File: src/rtl/instr_mem_loader_pkg.sv
// ----------------------------------------------------------------------------
// loader_pkg
// Shared definitions for the instruction memory loader: FSM state encoding,
// default memory depth and the byte/word widths used by the datapath.
// The CHECK state only exists when LOADER_CHECKSUM_EN is defined.
// ----------------------------------------------------------------------------
package loader_pkg;

    localparam int MEM_DEPTH_DEF = 256;
    localparam int WORD_W        = 32;
    localparam int BYTE_W        = 8;

    typedef enum logic [2:0] {
        ST_IDLE    = 3'd0,
        ST_COLLECT = 3'd1,
        ST_WRITE   = 3'd2,
`ifdef LOADER_CHECKSUM_EN
        ST_CHECK   = 3'd3,
`endif
        ST_FINISH  = 3'd4
    } state_e;

endpackage

File: src/rtl/instr_mem_loader_if.sv
// ----------------------------------------------------------------------------
// instr_mem_loader_if
// Bundle of the loader's control, byte-stream and memory-write signals.
//   master : the environment (drives start/length/byte stream)
//   slave  : the loader (drives byte_ready, write port and status)
// Parameter AW is the word address width; length is AW+1 bits wide so that
// a full-memory load (MEM_DEPTH words) can be expressed.
// ----------------------------------------------------------------------------
interface instr_mem_loader_if #(
    parameter int AW = 8
);
    logic          start;
    logic [AW:0]   length;
    logic [7:0]    byte_in;
    logic          byte_valid;
    logic          byte_ready;
    logic          wr_en;
    logic [AW-1:0] wr_addr;
    logic [31:0]   wr_data;
    logic          busy;
    logic          done;
    logic          error;

    modport master (
        output start, length, byte_in, byte_valid,
        input  byte_ready, wr_en, wr_addr, wr_data, busy, done, error
    );

    modport slave (
        input  start, length, byte_in, byte_valid,
        output byte_ready, wr_en, wr_addr, wr_data, busy, done, error
    );
endinterface

File: src/rtl/instr_mem_loader_word_packer.sv
// ----------------------------------------------------------------------------
// word_packer
// Assembles four accepted bytes into one little-endian 32-bit word.
// Ports:
//   clk, rst          clock / async active-high reset
//   clear_i           synchronous clear of word and byte counter
//   accept_i          a byte is accepted this cycle
//   byte_i            byte to pack
//   word_o            assembled word (first byte in bits [7:0])
//   word_complete_o   the byte accepted this cycle completes the word
// ----------------------------------------------------------------------------
module word_packer
    import loader_pkg::*;
(
    input  logic              clk,
    input  logic              rst,
    input  logic              clear_i,
    input  logic              accept_i,
    input  logic [BYTE_W-1:0] byte_i,
    output logic [WORD_W-1:0] word_o,
    output logic              word_complete_o
);

    logic [1:0]        cnt_q, cnt_d;
    logic [WORD_W-1:0] word_q, word_d;

    // Next-state: shift new bytes in from the top so the first byte ends up
    // in the least significant position after four accepts.
    always_comb begin
        cnt_d  = cnt_q;
        word_d = word_q;
        if (clear_i) begin
            cnt_d  = 2'd0;
            word_d = {WORD_W{1'b0}};
        end else if (accept_i) begin
            cnt_d  = cnt_q + 2'd1;
            word_d = {byte_i, word_q[WORD_W-1:BYTE_W]};
        end else begin
            cnt_d  = cnt_q;
            word_d = word_q;
        end
    end

    // Packer state registers.
    always_ff @(posedge clk or posedge rst) begin
        if (rst) begin
            cnt_q  <= 2'd0;
            word_q <= {WORD_W{1'b0}};
        end else begin
            cnt_q  <= cnt_d;
            word_q <= word_d;
        end
    end

    assign word_o          = word_q;
    assign word_complete_o = accept_i & ~clear_i & (cnt_q == 2'd3);

endmodule

File: src/rtl/instr_mem_loader.sv
// ----------------------------------------------------------------------------
// instr_mem_loader
// Receives a byte stream, packs it into 32-bit instruction words and writes
// them to consecutive instruction-memory addresses starting at 0.
// Ports:
//   clk   system clock (rising edge)
//   rst   asynchronous active-high reset
//   bus   instr_mem_loader_if.slave: start/length request, byte stream
//         (byte_in/byte_valid/byte_ready), write port (wr_en/wr_addr/
//         wr_data) and status (busy/done/error)
// Configuration:
//   LOADER_CHECKSUM_EN  when defined, one extra byte after the program is
//                       compared against the XOR of all program bytes and a
//                       mismatch sets error; otherwise error is tied to 0.
// ----------------------------------------------------------------------------
module instr_mem_loader
    import loader_pkg::*;
#(
    parameter int MEM_DEPTH = MEM_DEPTH_DEF
) (
    input  logic                clk,
    input  logic                rst,
    instr_mem_loader_if.slave   bus
);

    localparam int AW = $clog2(MEM_DEPTH);

    state_e            state_q, state_d;
    logic [AW-1:0]     addr_q, addr_d;
    logic [AW:0]       len_q, len_d;
    logic              ready_q, ready_d;
    logic              wr_en_q, wr_en_d;
    logic              busy_q, busy_d;
    logic              done_q, done_d;
    logic              start_s;
    logic              accept_s;
    logic              last_word_s;
    logic              word_complete_s;
    logic [WORD_W-1:0] word_s;

    assign start_s     = bus.start & (state_q == ST_IDLE);
    assign accept_s    = bus.byte_valid & ready_q;
    // Words written after this WRITE equals the (clamped) length.
    assign last_word_s = (((AW+1)'(addr_q)) + (AW+1)'(1)) == len_q;

    word_packer u_packer (
        .clk             (clk),
        .rst             (rst),
        .clear_i         (start_s),
        .accept_i        (accept_s & (state_q == ST_COLLECT)),
        .byte_i          (bus.byte_in),
        .word_o          (word_s),
        .word_complete_o (word_complete_s)
    );

    // FSM state register.
    always_ff @(posedge clk or posedge rst) begin
        if (rst) begin
            state_q <= ST_IDLE;
        end else begin
            state_q <= state_d;
        end
    end

    // FSM next-state logic.
    always_comb begin
        state_d = state_q;
        case (state_q)
            ST_IDLE: begin
                if (bus.start) begin
                    if (bus.length == {(AW+1){1'b0}}) begin
                        state_d = ST_FINISH;
                    end else begin
                        state_d = ST_COLLECT;
                    end
                end else begin
                    state_d = ST_IDLE;
                end
            end
            ST_COLLECT: begin
                if (word_complete_s) begin
                    state_d = ST_WRITE;
                end else begin
                    state_d = ST_COLLECT;
                end
            end
            ST_WRITE: begin
                if (last_word_s) begin
`ifdef LOADER_CHECKSUM_EN
                    state_d = ST_CHECK;
`else
                    state_d = ST_FINISH;
`endif
                end else begin
                    state_d = ST_COLLECT;
                end
            end
`ifdef LOADER_CHECKSUM_EN
            ST_CHECK: begin
                if (accept_s) begin
                    state_d = ST_FINISH;
                end else begin
                    state_d = ST_CHECK;
                end
            end
`endif
            ST_FINISH: state_d = ST_IDLE;
            default:   state_d = ST_IDLE;
        endcase
    end

    // FSM output decode from the next state so the registered outputs line
    // up with the state they belong to.
    always_comb begin
        ready_d = 1'b0;
        wr_en_d = 1'b0;
        busy_d  = 1'b1;
        done_d  = 1'b0;
        case (state_d)
            ST_IDLE:    busy_d  = 1'b0;
            ST_COLLECT: ready_d = 1'b1;
            ST_WRITE:   wr_en_d = 1'b1;
`ifdef LOADER_CHECKSUM_EN
            ST_CHECK:   ready_d = 1'b1;
`endif
            ST_FINISH:  done_d  = 1'b1;
            default:    busy_d  = 1'b0;
        endcase
    end

    // Address and length next-state; the address stops at the last word so
    // it never wraps past MEM_DEPTH-1.
    always_comb begin
        addr_d = addr_q;
        len_d  = len_q;
        if (start_s) begin
            addr_d = {AW{1'b0}};
            if (bus.length > (AW+1)'(MEM_DEPTH)) begin
                len_d = (AW+1)'(MEM_DEPTH);
            end else begin
                len_d = bus.length;
            end
        end else if ((state_q == ST_WRITE) && !last_word_s) begin
            addr_d = addr_q + {{(AW-1){1'b0}}, 1'b1};
        end else begin
            addr_d = addr_q;
        end
    end

    // Datapath and output registers.
    always_ff @(posedge clk or posedge rst) begin
        if (rst) begin
            addr_q  <= {AW{1'b0}};
            len_q   <= {(AW+1){1'b0}};
            ready_q <= 1'b0;
            wr_en_q <= 1'b0;
            busy_q  <= 1'b0;
            done_q  <= 1'b0;
        end else begin
            addr_q  <= addr_d;
            len_q   <= len_d;
            ready_q <= ready_d;
            wr_en_q <= wr_en_d;
            busy_q  <= busy_d;
            done_q  <= done_d;
        end
    end

`ifdef LOADER_CHECKSUM_EN
    logic [BYTE_W-1:0] csum_q, csum_d;
    logic              error_q, error_d;

    // Running XOR of program bytes and the checksum comparison.
    always_comb begin
        csum_d  = csum_q;
        error_d = error_q;
        if (start_s) begin
            csum_d  = {BYTE_W{1'b0}};
            error_d = 1'b0;
        end else if (accept_s && (state_q == ST_COLLECT)) begin
            csum_d  = csum_q ^ bus.byte_in;
        end else if (accept_s && (state_q == ST_CHECK)) begin
            error_d = (bus.byte_in != csum_q);
        end else begin
            csum_d  = csum_q;
            error_d = error_q;
        end
    end

    // Checksum registers.
    always_ff @(posedge clk or posedge rst) begin
        if (rst) begin
            csum_q  <= {BYTE_W{1'b0}};
            error_q <= 1'b0;
        end else begin
            csum_q  <= csum_d;
            error_q <= error_d;
        end
    end

    assign bus.error = error_q;
`else
    assign bus.error = 1'b0;
`endif

    assign bus.byte_ready = ready_q;
    assign bus.wr_en      = wr_en_q;
    assign bus.wr_addr    = addr_q;
    assign bus.wr_data    = word_s;
    assign bus.busy       = busy_q;
    assign bus.done       = done_q;

endmodule

File: src/flat_wrapper.sv
// flat-port wrapper written by rule: the top's interface ports become plain ports
module instr_mem_loader_flat import loader_pkg::*;
#(
    parameter int MEM_DEPTH = MEM_DEPTH_DEF
)
  (clk, rst, bus_start, bus_length, bus_byte_in, bus_byte_valid, bus_byte_ready, bus_wr_en, bus_wr_addr, bus_wr_data, bus_busy, bus_done, bus_error);
  instr_mem_loader_if #(.AW(8)) bus_i ();
  input  logic clk;
  input  logic rst;
  input wire logic [$bits(bus_i.start)-1:0] bus_start;
  input wire logic [$bits(bus_i.length)-1:0] bus_length;
  input wire logic [$bits(bus_i.byte_in)-1:0] bus_byte_in;
  input wire logic [$bits(bus_i.byte_valid)-1:0] bus_byte_valid;
  output wire logic [$bits(bus_i.byte_ready)-1:0] bus_byte_ready;
  output wire logic [$bits(bus_i.wr_en)-1:0] bus_wr_en;
  output wire logic [$bits(bus_i.wr_addr)-1:0] bus_wr_addr;
  output wire logic [$bits(bus_i.wr_data)-1:0] bus_wr_data;
  output wire logic [$bits(bus_i.busy)-1:0] bus_busy;
  output wire logic [$bits(bus_i.done)-1:0] bus_done;
  output wire logic [$bits(bus_i.error)-1:0] bus_error;
  assign bus_i.start = bus_start;
  assign bus_i.length = bus_length;
  assign bus_i.byte_in = bus_byte_in;
  assign bus_i.byte_valid = bus_byte_valid;
  assign bus_byte_ready = bus_i.byte_ready;
  assign bus_wr_en = bus_i.wr_en;
  assign bus_wr_addr = bus_i.wr_addr;
  assign bus_wr_data = bus_i.wr_data;
  assign bus_busy = bus_i.busy;
  assign bus_done = bus_i.done;
  assign bus_error = bus_i.error;
  instr_mem_loader #(.MEM_DEPTH(MEM_DEPTH)) u_core (.clk(clk), .rst(rst), .bus(bus_i));
endmodule
File: config.mk
export PLATFORM = asap7
export DESIGN_NAME = instr_mem_loader_flat
export DESIGN_NICKNAME = d
export VERILOG_FILES = /design/src/rtl/instr_mem_loader_pkg.sv /design/src/rtl/instr_mem_loader_if.sv /design/src/rtl/instr_mem_loader_word_packer.sv /design/src/rtl/instr_mem_loader.sv /design/src/flat_wrapper.sv
export SDC_FILE = /design/constraint.sdc
export NUM_CORES = 1
export LEC_CHECK = 0
export CORE_MARGIN = 1
export CORE_UTILIZATION = 66
export CORNER = BC
export CTS_CLUSTER_DIAMETER = 40
export CTS_CLUSTER_SIZE = 16
export DETAILED_ROUTE_END_ITERATION = 8
export DONT_BUFFER_PORTS = 1
export HOLD_SLACK_MARGIN = 5.0
export MAX_ROUTING_LAYER = M5
export PLACE_DENSITY = 0.94
export SETUP_SLACK_MARGIN = 2.0
export SYNTH_ARGS = -nofsm -noshare
export SYNTH_HDL_FRONTEND = slang
export SYNTH_SLANG_ARGS = --single-unit
export TNS_END_PERCENT = 5
File: constraint.sdc
# times in ps, capacitances in fF
create_clock -name clk -period 350 [get_ports clk]
set_input_delay 70 -clock clk [delete_from_list [all_inputs] [get_ports clk]]
set_output_delay 70 -clock clk [all_outputs]
set_load 2 [all_outputs]
==> flow_summary.json, run 1 <==
{
  "outcome": "finished clean",
  "clockPowerShare_pct": 11.6,
  "maxSlewViolCount": 0,
  "slew-limit-headroom_pct": 45.2,
  "drtAntennaViolNets": 0,
  "yosysSeqAreaShare_pct": 49.5,
  "wl_um": 807,
  "rsz0062_at_grt": "false",
  "cts_hold_buffers": 0,
  "final.setup.tns_ps": 0,
  "clk_pin_slew_ps": 40,
  "final_nets": 361,
  "hold_class": "input port to flop",
  "gp_congestion": 0.643,
  "dr.pass1.iters": 4,
  "wire_per_inst_um": 2.02,
  "synth_xor_area_share_pct": 3.05,
  "synthesis.area_sq_um": 42.1,
  "worst_pin_slew_ps": 175,
  "postCtsSetupRepairBufs": 0,
  "numPortBuffers": 0,
  "start_util_pct": 67.7,
  "grtUsageTotal_pct": 13.1,
  "synthCells": 297,
  "htreeDepth": 2,
  "grt_first_pass_wirelength_mm": 1.28,
  "endpoint_kind": "flop",
  "synthAdderAreaFrac_pct": 0,
  "grt_overflow_total": 0,
  "wl_m3_um": 405,
  "synth_seq_cells": 55,
  "grt_pass1_vias": 2634,
  "max_freq_ghz": 3.54,
  "syn_area_per_cell_sq_um": 0.142,
  "ys_types": 32,
  "p_comb_share_pct": 48.0,
  "wl_m2_um": 252,
  "synthArstFlopShare_pct": 100,
  "startpoint_type": "flop",
  "vdd_drop_max_uv": 5670,
  "synthSimpleGateAreaFrac_pct": 13.6,
  "crit_arrival_ps": 315,
  "cp_max_fo": 14,
  "ios": 66,
  "p_switching_uw": 396,
  "synth_comb_area_leader": "compound AO/OA/AOI/OAI gates",
  "synth_top_area_share_pct": 49.5,
  "highest_layer": "M5",
  "cts_resized": 0,
  "syn_to_final_growth_pct": 8.52,
  "criticalPathCategory": "flop to flop",
  "seqCellArea_sq_um": 20.8,
  "synth_area_leaders": "DFFASRHQNx1, OA211x2, AO21x1",
  "synthTopCellsByCount": "INVx1, DFFASRHQNx1, AO21x1, OA211x2, AND3x1",
  "fin_skew_ps": 6.49,
  "sw_frac_of_total_pct": 38.4,
  "die_x_um": 9.99,
  "yosys_warnings": 1,
  "num_antenna_cells": 0,
  "vias_per_cell": 7.22,
  "clk_path_buf_depth": 2,
  "powerDensity_mw_per_mm2": 22600,
  "dp_hpwl_um": 576,
  "multi_input_area_sq_um": 16.9,
  "hold_viol_final": 0,
  "max_cap_violations": 0,
  "root_buffer": "BUFx2",
  "synthFlopType": "DFFASRHQNx1",
  "report.power.total_uw": 1030,
  "timing.final.crit_period_ps": 282,
  "synth_compound_area_share_pct": 23.5,
  "fp.dieH_um": 9.99,
  "cts_tree": "done",
  "drc": 0,
  "yosysTopAreaCell": "DFFASRHQNx1",
  "cts_inserted_buffers": 5,
  "period_share_pct": 80.7,
  "dieArea_sq_um": 99.7,
  "wl_m4_um": 100,
  "n_fill_cell": 321,
  "row_count": 29,
  "drt_iter0_drc": 118,
  "synth.most_common_cell": "INVx1",
  "drive_gt1_share_pct": 21.1,
  "crit_required_ps": 383,
  "grt_max_degree": 36,
  "setup_violations": 0,
  "power_frac_seq_pct": 40.4,
  "clk_latency_ps": 46,
  "p_leak_uw": 0.0188,
  "vias": 2881,
  "internal_power_uw": 635,
  "cts_num_sinks": 55,
  "core_sq_um": 62.2
}
cells in the final DEF (no fill, tap or decap), types with 6 or more instances in the layout:
cell,n
AND2x2,10
AND3x1,18
AO21x1,42
DFFASRHQNx1,55
INVx1,57
OA211x2,33
OR3x1,7
OR4x1,6
TIEHIx1,55
XNOR2x2,6
critical path: stages, from the launching register on:
cell	delay (ps)
DFFASRHQNx1	70
OR5x1	56
OR3x2	36
AOI21x1	12
OAI21x1	9
OA21x2	31
NOR2x1	25
AO221x2	30
kinds of logic (layout without fill, tap and decap cells):
family,after synthesis,count (layout)
xor+xnor,8,8
buf+inv,78,68
flops,55,55
other cells,2,56
compound gates,93,93
simple gates,61,61
final timing paths:
path / start / endpoint / slack (ps) / cells past startpoint
min in group asynchronous: rst / u_core.u_packer.word_o[0] / 50 / 1
worst min-delay path: bus_byte_in[6] / u_core.u_packer.word_o[30] / 27 / 1
worst min register to register: u_core.u_packer.cnt_q[1] / u_core.u_packer.cnt_q[1] / 51 / 2
worst max register to register: u_core.bus.wr_addr[0] / u_core.bus.wr_addr[1] / 68 / 7
max in group asynchronous: rst / u_core.u_packer.word_o[23] / 220 / 2
worst max-delay path: u_core.bus.wr_addr[0] / u_core.bus.wr_addr[1] / 68 / 7
power by group through the flow:
stage                     clock [uW]  sequential [uW]  combinational, uW
after CTS                        120              417                494
after floorplan                    0              412                469
final                            120              417                495
after global placement             0              421                484
after global routing             125              421                516
after detailed placement           0              424                492
layer usage:
metal  vias up  GRT usage [%]
M7           -              -
M6           0              -
M5           0           3.43
M4          62           2.79
M3         261           21.4
M2        1527           21.5
M1        1031              -
state kept, by name, indices dropped and copies added (netlist names):
register and cells:
u_core.state_q 2, u_core.bus.busy 1, u_core.bus.done 1, u_core.len_q 9, u_core.u_packer.word_o 32, u_core.bus.wr_addr 8, u_core.u_packer.cnt_q 2
area by class of cell:
cell class                      count  area share [%]
Clock buffer                        6            1.18
Clock inverter                      2           0.925
Inverter                           57            5.46
Multi-Input combinational cell    162            37.0
Sequential cell                    55            45.6
Tap cell                           58            3.70
Tie cell                           56            5.36
Timing Repair Buffer                3           0.702
through the flow:
stage,utilization [%],cell area [sq um],std cells,hold slack (ps),setup WS [ps]
2_1_floorplan,-,44.5,351,47.0,102
3_3_place_gp,72.0,44.7,391,48.3,83.0
3_5_place_dp,72.0,44.7,391,49.2,76.6
4_1_cts,73.5,45.7,399,27.4,72.4
5_1_grt,73.5,45.7,399,24.8,63.5
6_report,73.5,45.7,399,26.6,67.7
(Power assumes the default switching activity.)
==> run 2: changes to the inputs <==
--- a/config.mk
+++ b/config.mk
@@ -6,7 +6,7 @@
 export NUM_CORES = 1
 export LEC_CHECK = 0
 export CORE_MARGIN = 1
-export CORE_UTILIZATION = 66
+export CORE_UTILIZATION = 63
 export CORNER = BC
 export CTS_CLUSTER_DIAMETER = 40
 export CTS_CLUSTER_SIZE = 16
@@ -14,7 +14,7 @@
 export DONT_BUFFER_PORTS = 1
 export HOLD_SLACK_MARGIN = 5.0
 export MAX_ROUTING_LAYER = M5
-export PLACE_DENSITY = 0.94
+export PLACE_DENSITY = 0.9
 export SETUP_SLACK_MARGIN = 2.0
 export SYNTH_ARGS = -nofsm -noshare
 export SYNTH_HDL_FRONTEND = slang
==> constraint.sdc (replaced) <==
# times in ps, capacitances in fF
create_clock -name clk -period 260 [get_ports clk]
set_input_delay 52 -clock clk [delete_from_list [all_inputs] [get_ports clk]]
set_output_delay 52 -clock clk [all_outputs]
set_load 2 [all_outputs]
==> run 2 against run 1 <==
  * Clock power increased by 22%
  * Wire length decreased by 0.99%
  * Register-to-register slack got worse by 57 ps
  * Final cell count increased by 2.5%
  * Core utilization decreased by 0.48 points
  * Critical path depth unchanged
  * Count of clock-buffer cells in the layout unchanged
  * Die area increased by 3.8%
  * Largest power group unchanged
==> flow_summary.json, run 2 (synthesized netlist as in run 1, its figures left out) <==
{
  "outcome": "finished clean",
  "startpoint_type": "flop",
  "n_fill_cell": 342,
  "ios": 66,
  "drc": 0,
  "grt_first_pass_wirelength_mm": 1.25,
  "cts_hold_buffers": 0,
  "maxSlewViolCount": 0,
  "die_x_um": 10.2,
  "seqCellArea_sq_um": 20.8,
  "criticalPathCategory": "flop to flop",
  "wl_um": 799,
  "hold_class": "input port to flop",
  "numPortBuffers": 0,
  "worst-path-buf-inv": 0,
  "vias_per_cell": 7.14,
  "clk_latency_ps": 45,
  "worstHoldEndpoint": "u_core.u_packer.word_o[26]",
  "num_antenna_cells": 0,
  "hold_viol_final": 0,
  "slew-limit-headroom_pct": 61.8,
  "grt_pass1_vias": 2624,
  "postCtsSetupRepairBufs": 0,
  "rr_worst_depth": 7,
  "worst_pin_slew_ps": 122,
  "grt_max_degree": 44,
  "row_count": 29,
  "drive_gt1_share_pct": 23.9,
  "core_sq_um": 63.4,
  "dieArea_sq_um": 104,
  "min_from": "bus_byte_in[2]",
  "grt_overflow_total": 0,
  "final_nets": 371,
  "cp_max_fo": 14,
  "whs_path_depth": 1,
  "p_leak_uw": 0.0201,
  "endpoint_kind": "flop",
  "critPathLaunch": "u_core.bus.wr_addr[4]",
  "clk_pin_slew_ps": 38,
  "period_share_pct": 96.0,
  "grtUsageTotal_pct": 12.5,
  "drt_iter0_drc": 83,
  "max_cap_violations": 0,
  "drtAntennaViolNets": 0,
  "cts_inserted_buffers": 5,
  "root_buffer": "BUFx2",
  "cpPeakStageDelay_ps": 52,
  "cts_tree": "done",
  "final_cell_mix": "INVx1, DFFASRHQNx1, TIEHIx1",
  "dp_hpwl_um": 576,
  "syn_to_final_growth_pct": 10.0,
  "cts_resized": 0,
  "timing.final.crit_period_ps": 250,
  "vias": 2921,
  "powerDensity_mw_per_mm2": 29900,
  "dr.pass1.iters": 3,
  "largest_register_ffs": 32,
  "fin_skew_ps": 5.64,
  "gp_congestion": 0.630,
  "rsz0062_at_grt": "false",
  "cp_top_family": "simple AND/OR/NAND/NOR gates",
  "multi_input_area_sq_um": 17.0,
  "report.power.total_uw": 1380,
  "crit-reg2reg-launch": "u_core.bus.wr_addr[4]",
  "wire_per_inst_um": 1.95,
  "fp.dieH_um": 10.2,
  "final.setup.tns_ps": 0,
  "setup_violations": 0,
  "start_util_pct": 66.4,
  "cts_num_sinks": 55,
  "crit_arrival_ps": 281,
  "max_freq_ghz": 4.01,
  "crit_chain": "OR5x2, OR3x2, AND3x1, OAI21x1, OA21x2, AND4x1, AO221x1",
  "layout_commonest_cell": "INVx1",
  "crit_required_ps": 291,
  "cpMaxStageDelayCell": "OR5x2",
  "reg2reg_slack_ps": 10,
  "htreeDepth": 2,
  "r2r-end": "u_core.bus.wr_addr[7]",
  "vdd_drop_max_uv": 6870,
  "clk_path_buf_depth": 2
}
run 2: final cells by class:
type / instances / area share (%)
flip-flops and latches: 55 / 45.0
multi-input cells: 162 / 36.7
inverters: 57 / 5.38
tie cells: 56 / 5.29
well taps: 58 / 3.65
repair buffers: 13 / 2.58
clock buffers: 6 / 0.944
clock inverters: 2 / 0.441
run 2: metrics by stage:
| stage | util (%) | setup slack [ps] | area [sq um] | instances | hold slack (ps) |
|---|---|---|---|---|---|
| after floorplan | - | 11.8 | 44.5 | 351 | 47.0 |
| after global placement | 71.9 | 15.3 | 45.6 | 401 | 48.2 |
| after detailed placement | 71.9 | 9.30 | 45.6 | 401 | 49.3 |
| after CTS | 72.9 | 4.83 | 46.2 | 409 | 10.4 |
| after global routing | 73.0 | 5.69 | 46.3 | 409 | 7.40 |
| final | 73.0 | 10.4 | 46.3 | 409 | 10.5 |
run 2: worst max path at each step:
stage / cells after the start / slack, ps / end
6_report: 7 / 10 / u_core.bus.wr_addr[7]
5_1_grt: 7 / 6 / u_core.bus.wr_addr[7]
4_1_cts: 7 / 5 / u_core.bus.wr_addr[7]
3_5_place_dp: 7 / 9 / u_core.bus.wr_addr[3]
3_3_place_gp: 7 / 15 / u_core.bus.wr_addr[1]
2_1_floorplan: 10 / 12 / u_core.bus.wr_addr[1]
run 2: routing by layer:
metal,track usage [%],up-vias,routed length (um)
M1,-,1051,-
M7,-,-,0
M5,3.02,0,42
M2,21.4,1583,259
M4,3.51,43,114
M6,-,0,0
M3,19.2,244,382
run 2: where the power goes:
part | internal [uW] | switching, uW
registers | 492 | 58.3
clock network | 39.0 | 107
logic | 321 | 365
total | 852 | 531
